`src/rtl/rv_pkg.sv`:
```
// Shared RV32I datapath definitions: data/address widths, the x0 address
// and the common word/register-address types.
package rv_pkg;

   localparam int XLEN   = 32;
   localparam int REG_AW = 5;

   localparam logic [REG_AW-1:0] REG_ZERO = 5'd0;

   typedef logic [XLEN-1:0]   word_t;
   typedef logic [REG_AW-1:0] reg_addr_t;

endpackage : rv_pkg

```
`src/rtl/regfile_read_port.sv`:
```
// One combinational read port of the RV32I register file.
// Selects the addressed register, forces x0 to zero and, when the
// REGFILE_BYPASS_EN macro is defined, forwards same-cycle write data
// (write-first). Without the macro it returns stored state only.
module regfile_read_port
   import rv_pkg::*;
#(
   parameter int XLEN  = rv_pkg::XLEN,
   parameter int NREGS = 32,
   parameter int AW    = rv_pkg::REG_AW
) (
   input  logic [XLEN-1:0] regs_i [NREGS],
   input  logic [AW-1:0]   addr_i,
   input  logic            we_i,
   input  logic            reset_i,
   input  logic [AW-1:0]   waddr_i,
   input  logic [XLEN-1:0] wdata_i,
   output logic [XLEN-1:0] rdata_o
);

   localparam logic [AW-1:0] ADDR_ZERO = AW'(REG_ZERO);

`ifdef REGFILE_BYPASS_EN
   logic bypass_s;

   // A write that will actually land this edge on the same address wins.
   always_comb begin
      bypass_s = we_i && !reset_i && (waddr_i != ADDR_ZERO) && (waddr_i == addr_i);
   end
`else
   // Write-port signals only matter to the forwarding path.
   logic unused_wport_s;
   assign unused_wport_s = ^{we_i, reset_i, waddr_i, wdata_i};
`endif

   // Read mux: x0 is always zero, otherwise forwarded or stored data.
   always_comb begin
      rdata_o = {XLEN{1'b0}};
      if (addr_i == ADDR_ZERO) begin
         rdata_o = {XLEN{1'b0}};
`ifdef REGFILE_BYPASS_EN
      end else if (bypass_s) begin
         rdata_o = wdata_i;
`endif
      end else begin
         rdata_o = regs_i[addr_i];
      end
   end

endmodule : regfile_read_port

```
`src/rtl/rv32i_register_file.sv`:
```
// RV32I architectural register file: NREGS x XLEN, two combinational read
// ports and one clocked write port; x0 is hardwired to zero. Synchronous
// active-high reset clears every register and overrides a concurrent write.
// Optional feature: define REGFILE_BYPASS_EN for write-first read ports.
module rv32i_register_file
#(
   parameter int XLEN  = rv_pkg::XLEN,
   parameter int NREGS = 32,
   parameter int AW    = rv_pkg::REG_AW
) (
   input  logic            clk,
   input  logic            reset,
   input  logic            we3,
   input  logic [AW-1:0]   a1,
   input  logic [AW-1:0]   a2,
   input  logic [AW-1:0]   a3,
   input  logic [XLEN-1:0] wd3,
   output logic [XLEN-1:0] rd1,
   output logic [XLEN-1:0] rd2
);

   import rv_pkg::*;

   localparam logic [AW-1:0] ADDR_ZERO = AW'(REG_ZERO);

   logic [XLEN-1:0] regs_q [NREGS];
   logic [XLEN-1:0] regs_d [NREGS];

   // Next state: the addressed register takes wd3; x0 writes are dropped.
   always_comb begin
      for (int i = 0; i < NREGS; i++) begin
         regs_d[i] = regs_q[i];
      end
      if (we3 && (a3 != ADDR_ZERO)) begin
         regs_d[a3] = wd3;
      end else begin
         regs_d[a3] = regs_q[a3];
      end
   end

   // Register storage; reset has priority over any pending write.
   always_ff @(posedge clk) begin
      for (int i = 0; i < NREGS; i++) begin
         if (reset) begin
            regs_q[i] <= {XLEN{1'b0}};
         end else begin
            regs_q[i] <= regs_d[i];
         end
      end
   end

   regfile_read_port #(
      .XLEN  (XLEN),
      .NREGS (NREGS),
      .AW    (AW)
   ) u_read_port1 (
      .regs_i  (regs_q),
      .addr_i  (a1),
      .we_i    (we3),
      .reset_i (reset),
      .waddr_i (a3),
      .wdata_i (wd3),
      .rdata_o (rd1)
   );

   regfile_read_port #(
      .XLEN  (XLEN),
      .NREGS (NREGS),
      .AW    (AW)
   ) u_read_port2 (
      .regs_i  (regs_q),
      .addr_i  (a2),
      .we_i    (we3),
      .reset_i (reset),
      .waddr_i (a3),
      .wdata_i (wd3),
      .rdata_o (rd2)
   );

endmodule : rv32i_register_file

```
`config.mk`:
```
export PLATFORM = ihp-sg13g2
export DESIGN_NAME = rv32i_register_file
export DESIGN_NICKNAME = d
export VERILOG_FILES = /design/src/rtl/rv_pkg.sv /design/src/rtl/regfile_read_port.sv /design/src/rtl/rv32i_register_file.sv
export SDC_FILE = /design/constraint.sdc
export NUM_CORES = 2
export LEC_CHECK = 0
export ABC_AREA = 1
export ABC_CLOCK_PERIOD_IN_PS = 1390
export BUFFER_PORTS_ARGS = -buffer_cell sg13g2_buf_2
export CAP_MARGIN = 20
export CELL_PAD_IN_SITES_DETAIL_PLACEMENT = 2
export CELL_PAD_IN_SITES_GLOBAL_PLACEMENT = 2
export CORE_ASPECT_RATIO = 0.75
export CORE_MARGIN = 24
export CORE_UTILIZATION = 25
export CTS_CLUSTER_DIAMETER = 60
export DETAILED_ROUTE_END_ITERATION = 10
export PLACE_DENSITY_LB_ADDON = 0.1
export SLEW_MARGIN = 25
export SYNTH_ARGS = -nofsm -noshare
export SYNTH_HDL_FRONTEND = slang
export SYNTH_SLANG_ARGS = --single-unit
```
`constraint.sdc`:
```
create_clock -name clk -period 1.39 [get_ports clk]
set_input_delay 0.0695 -clock clk [delete_from_list [all_inputs] [get_ports clk]]
set_output_delay 0.0695 -clock clk [all_outputs]
set_load 0.05 [all_outputs]
```
== Word-level counts from Yosys, hierarchy flattened ==
Index checks and enable logic that the tools add are counted.
Cells by class
  multiply operators: 0
  $lt $le $gt $ge: 4
  shift-type cells: 0
  bitwise logic cells: 3
  add/subtract/negate cells: 0
  eq/ne operators: 0
  reduce and logical (&&, ||, !) cells: 5
  div/mod/pow operators: 0
  multiplexer cells: 16
Operators with widths (number)
  bitwise mux 1024 bit: 2
  two-way mux 1024 bit: 1
  binary-select mux 32 bit (select 5 bit): 3
  two-way mux 32 bit: 9
  demux 32 bit (select 5 bit): 1
  greater-or-equal comparator 6 bit (second input constant): 3
  NOT 5 -> 6 bit: 3
  zero test 5 bit: 2
  less-than comparator 6 x 1 -> 1 bit (second input constant): 1
  nonzero test 5 bit: 1
  logical AND 1 bit: 2
Word-level totals
  memories: 0
  word-level logic and storage cells: 60
  input bits: 50
  output and inout port bits: 64
  bits in latches: 0
  flip-flop bits (word level): 1024
  ROM bits: 0
  memory bits (writable): 0

== Longest topological paths before layout ==
  depth in word-level cells: 7
  depth in mapped cells: 17
  mapped depth without buffers: 11

== Hierarchy ==
A second synthesis with hierarchy kept.
Unflattened totals
  cells, all modules: 10392
  area total of the unflattened synthesis: 149458.6 µm²
By module, submodules not included
  rv32i_register_file: area an instance 107443.3 µm², cells each 6002, instances 1, seq. area each 50164.5 µm²
  regfile_read_port: area an instance 21007.6 µm², cells each 2195, instances 2, seq. area each 0.0 µm²

== Least setup slack after synthesis ==
Ideal clock, no wire load.
  kind: input port to output port
  start: input port a1[2]
  end: output port rd1[28]
  stages on the path: 11
  buffers on the path: 6
  setup slack: 0.031 ns
  arrival: 1.289 ns
  data required time: 1.321 ns
  cell sequence: buf_8 -> inv_2 -> buf_4 -> buf_8 -> buf_4 -> buf_8 -> buf_8 -> nand3_1 -> nand3_1 -> a21oi_1 -> nor3_1
Between the ends
  cells in the longest elaborated chain, start to end: 5
  elaborated cells between the ends (all ways): 6
  those cells by class: 4 x mux; 1 x bitwise; 1 x reduce/logical
Ends and longest elaborated chain
  start, declared: RTL line rv32i_register_file.sv:14  | input logic [AW-1:0] a1,
  NOT 5 -> 6 bit (implied by the code): RTL line regfile_read_port.sv:46  | rdata_o = regs_i[addr_i];
  binary-select mux 32 bit (select 5 bit): RTL line regfile_read_port.sv:46
  two-way mux 32 bit (implied by the code) (2 in a row): RTL line regfile_read_port.sv:46
  two-way mux 32 bit (*): RTL line regfile_read_port.sv:39  | if (addr_i == ADDR_ZERO) begin
  end, declared: RTL line rv32i_register_file.sv:18  | output logic [XLEN-1:0] rd1,
Every way passes the cells marked *; elsewhere a longest branch is shown, timed or not. The select of a mux whose other input is x is not followed.

== Worst setup path after layout ==
  start: register regs_q[318] in the netlist's numbering
  end: output port rd1[30]
Between the ends
  cells in the longest elaborated chain, start to end: 4
Ends and longest elaborated chain
  start, declared: RTL line rv32i_register_file.sv:26  | logic [XLEN-1:0] regs_q [NREGS];
  start signal, assigned by index: RTL line rv32i_register_file.sv:45  | regs_q[i] <= {XLEN{1'b0}};
  start signal, assigned by index: RTL line rv32i_register_file.sv:47  | regs_q[i] <= regs_d[i];
  binary-select mux 32 bit (select 5 bit): RTL line regfile_read_port.sv:46
  two-way mux 32 bit (implied by the code) (2 in a row): RTL line regfile_read_port.sv:46
  two-way mux 32 bit: RTL line regfile_read_port.sv:39
No other way between the ends. The select of a mux whose other input is x is not followed.

==> metrics.md <==
| Metric | Value |
|---|---|
| Max cap viols | `0` |
| CTS max path bufs | `4` |
| Mapped Area | `150000 um^2` |
| Clk root buf | `buf_16` |
| Sw Pwr | `0.0230 W` |
| Routed Antenna Nets | `0` |
| Metal3 Routed Length | `327000 um` |
| Sequential share of power | `roughly two fifths` |
| Crit path DAT | `1.67 ns` |
| Relative slew slack | `81.8%` |
| GR Util All Layers | `between 10% and 20%` |
| Worst EP required | `around 1.3 ns` |
| Routed WL | `659000 um` |
| Skew final | `approximately 0.018 ns` |
| Area grow syn2layout | `32.6%` |
| Cell mode on critical path | `o21ai_1` |
| TritonCTS clock tree | `built` |
| Largest register FFs | `roughly 1000` |
| Commonest non-fill, non-tap cell in the layout | `o21ai_1` |
| IR drop worst, VDD | `0.0276 V` |
| Vias post-DR | `82000` |
| CTS Buf Count | `245` |
| Clock slew at reported path FFs | `0.03 ns` |
| CP endpoint kind | `output pin` |
| Starting Density | `25.2%` |
| CP Launch Type | `flop` |
| Post-synthesis sequential area ratio | `between 30% and 40%` |
| Combinational power share | `13.7%` |
| RSZ-0062 raised after global routing | `yes` |
| Switching share of total power | `~22%` |
| Area after DPL | `roughly 180000 um^2` |
| Final net count | `13100` |
| Netlist cell types | `33` |
| GPL Wtd Cong | `0.474` |
| Final Slew Violations | `0` |
| Synth warn | `1` |
| H-tree depth | `5` |
| Vias/cell | `6.20` |
| Pre-CTS setup slack | `-0.788 ns` |
| CORE AREA | `~600000 um^2` |
| Antenna violations before repair | `8` |
| IO buf count | `113` |
| Detailed Place HPWL | `525000 um` |
| Yosys reg bits | `1024` |
| Period minus WS final | `1.74 ns` |
| Fin worst setup slack | `-0.354 ns` |
| Metal4 WL | `11900 um` |
| Period utilisation layout | `125%` |
| Top Registers | `regs_q: 1024 flops` |
| Metal2 Routed Length | `approximately 320000 um` |
| First-pass GRT wire length | `885000 um` |
| Failing checks | `max-fanout violations, negative setup slack` |
| Multi-input logic area | `around 75000 um^2` |
| Fmax | `between 500 and 600 MHz` |
| Cell count after synthesis | `between 10000 and 15000` |
| Clk sinks | `1024` |
| Max-fanout violation count | `2` |
| Largest Register | `regs_q` |
| Gr ovfl total | `0` |
| Clock power share | `46.1%` |
| Slowest cell on the critical path | `o21ai_1` |
| Slowest Stage Delay on Critical Path | `0.29 ns` |
| Fillcell total | `41000` |
| P_leak | `26200 nW` |
| IO Pins | `114` |
| Hold Path Class | `in2reg` |
| # Taps | `0` |
| Initial DRC Count | `4336` |
| Final setup fails | `64` |
| Die ar. | `678000 um^2` |
| WL/cell | `49.8 um` |
| Reg area | `50900 um^2` |
| DRC viols | `0` |
| PD cells | `515 nW/um^2` |
| Share of layout cells above drive strength 1 | `43.0%` |
| Final Hold Violating Endpoints | `0` |
| Crit-path max FO | `4` |
| Clk Latency, worst-skew pair | `0.45 ns` |
| # rows | `176` |
| Worst-Margin Slew | `0.455 ns` |
| Chip width | `943 um` |
| WS Path Type | `reg2out` |
| Power Internal | `roughly 0.08 W` |
| Overall die height | `719 um` |
| Crit-path cells | `a21oi_1 > o21ai_1 > a21oi_2 > o21ai_1 > nor2_1 > nor3_2 > buf_8 > buf_16` |
| Initial DRT Pass Iterations | `5` |
| Outcome | `finished, violations left` |
| Syn Area/Cell | `14.4 um^2` |
| Largest net degree at the start of global routing | `9` |
| Final Instance Area | `199000 um^2` |
| Commonest cells after routing, fill and taps aside | `1716 x o21ai_1, 1317 x a21oi_2, 1024 x tiehi` |
| Via count of the first global-routing pass | `88700` |
## routing by layer
| metal | up-vias | share of wire, % | track usage (%) |
|---|---|---|---|
| Metal3 | 1390 | 50 | 22.0 |
| Metal2 | 40700 | 49 | 26.6 |
| Metal5 | - | 0.020 | 0 |
| Metal4 | 16 | 1.8 | 0.200 |
| Metal1 | 40000 | - | - |
## through the flow
| step | util [%] | TNS [ns] | hold WS [ns] | std cells | total power [W] |
|---|---|---|---|---|---|
| floorplan | - | 0 | 0.215 | 11500 | 0.0484 |
| global placement | 29.5 | -593.38 | 0.291 | 12500 | 0.0541 |
| detailed placement | 29.5 | -593.36 | 0.299 | 12500 | 0.0543 |
| CTS | 33.0 | -30.84 | 0.000617 | 13100 | 0.102 |
| global route | 33.5 | -29.83 | 0.0494 | 13200 | 0.105 |
| finish | 33.5 | -12.78 | 0.185 | 13200 | 0.103 |
## repair_timing
action / in CTS / in global routing
setup endpoints to repair: 266 / 602
gates resized for setup: 1109 / 438
pin swaps: 375 / 348
hold buffers: 21 / 3
setup buffers: 171 / 106
endpoints found under the hold margin: 249 / 3
## cell type report
class,count,share of cell area (%)
Clock buffer,323,7.11
Timing Repair Buffer,2780,23.2
Tie cell,1024,3.73
Clock inverter,94,0.368
Multi-Input combinational cell,7262,37.6
Inverter,717,2.47
Sequential cell,1024,25.6
Antenna cell,4,0.0109
## power by group through the flow
| stage | Combinational, W | Clock (W) | Sequential (W) |
|---|---|---|---|
| 6_report | 0.0140 | 0.0472 | 0.0412 |
| 3_5_place_dp | 0.0128 | 0 | 0.0414 |
| 3_3_place_gp | 0.0127 | 0 | 0.0414 |
| 5_1_grt | 0.0150 | 0.0487 | 0.0413 |
| 2_1_floorplan | 0.00728 | 0 | 0.0411 |
| 4_1_cts | 0.0137 | 0.0472 | 0.0412 |
## worst paths after layout
kind / start / end / slack, ns / cells past startpoint
hold reg to reg: regs_q[1013] / regs_q[1013] / 0.29 / 2
setup / recovery: regs_q[318] / rd1[30] / -0.35 / 8
hold / removal: wd3[18] / regs_q[402] / 0.19 / 5
setup reg to reg: regs_q[137] / regs_q[137] / 0.07 / 14
## Yosys cell counts
cell type  count  share of area (%)
nor4_1         2              0.014
a221oi_1      29               0.28
and2_1        11              0.066
a21oi_2     1068                 10
a21oi_1      939                5.7
nor2b_1      173                1.0
inv_1        692                2.5
buf_8        144                2.3
nand2_2      510                3.7
nand2b_2      10              0.097
buf_1        540                2.6
a21o_1         8              0.068
a22oi_1      154                1.1
nor3_1        38               0.23
nand4_1        4              0.029
nor3_2         8              0.087
nand3b_1       7              0.059
tiehi          1             0.0048
nor2_2       690                5.0
nand3_1      747                4.5
inv_4          7              0.051
nor2_1       476                2.3
buf_4        227                2.2
and3_1        17               0.14
inv_8         11               0.13
dfrbpq_1    1024                 33
inv_2          7              0.034
buf_16       202                6.1
o21ai_1     1716                 10
nand2b_1      42               0.25
buf_2        336                2.0
nand2_1      510                2.5
nor2b_2      103               0.87
## critical path: cells and delay by family, from the launching register on
family,cells,cell delay (ns)
compound gates,4,0.54
simple gates,2,0.25
flops,1,0.23
buf+inv,2,0.20
## kinds of logic after synthesis
group | synth area share (%)
simple gates | 20.9
other cells | 0.00483
buf+inv | 17.9
flops | 33.4
compound gates | 27.8
No activity file was read; power rests on OpenSTA's default activity.
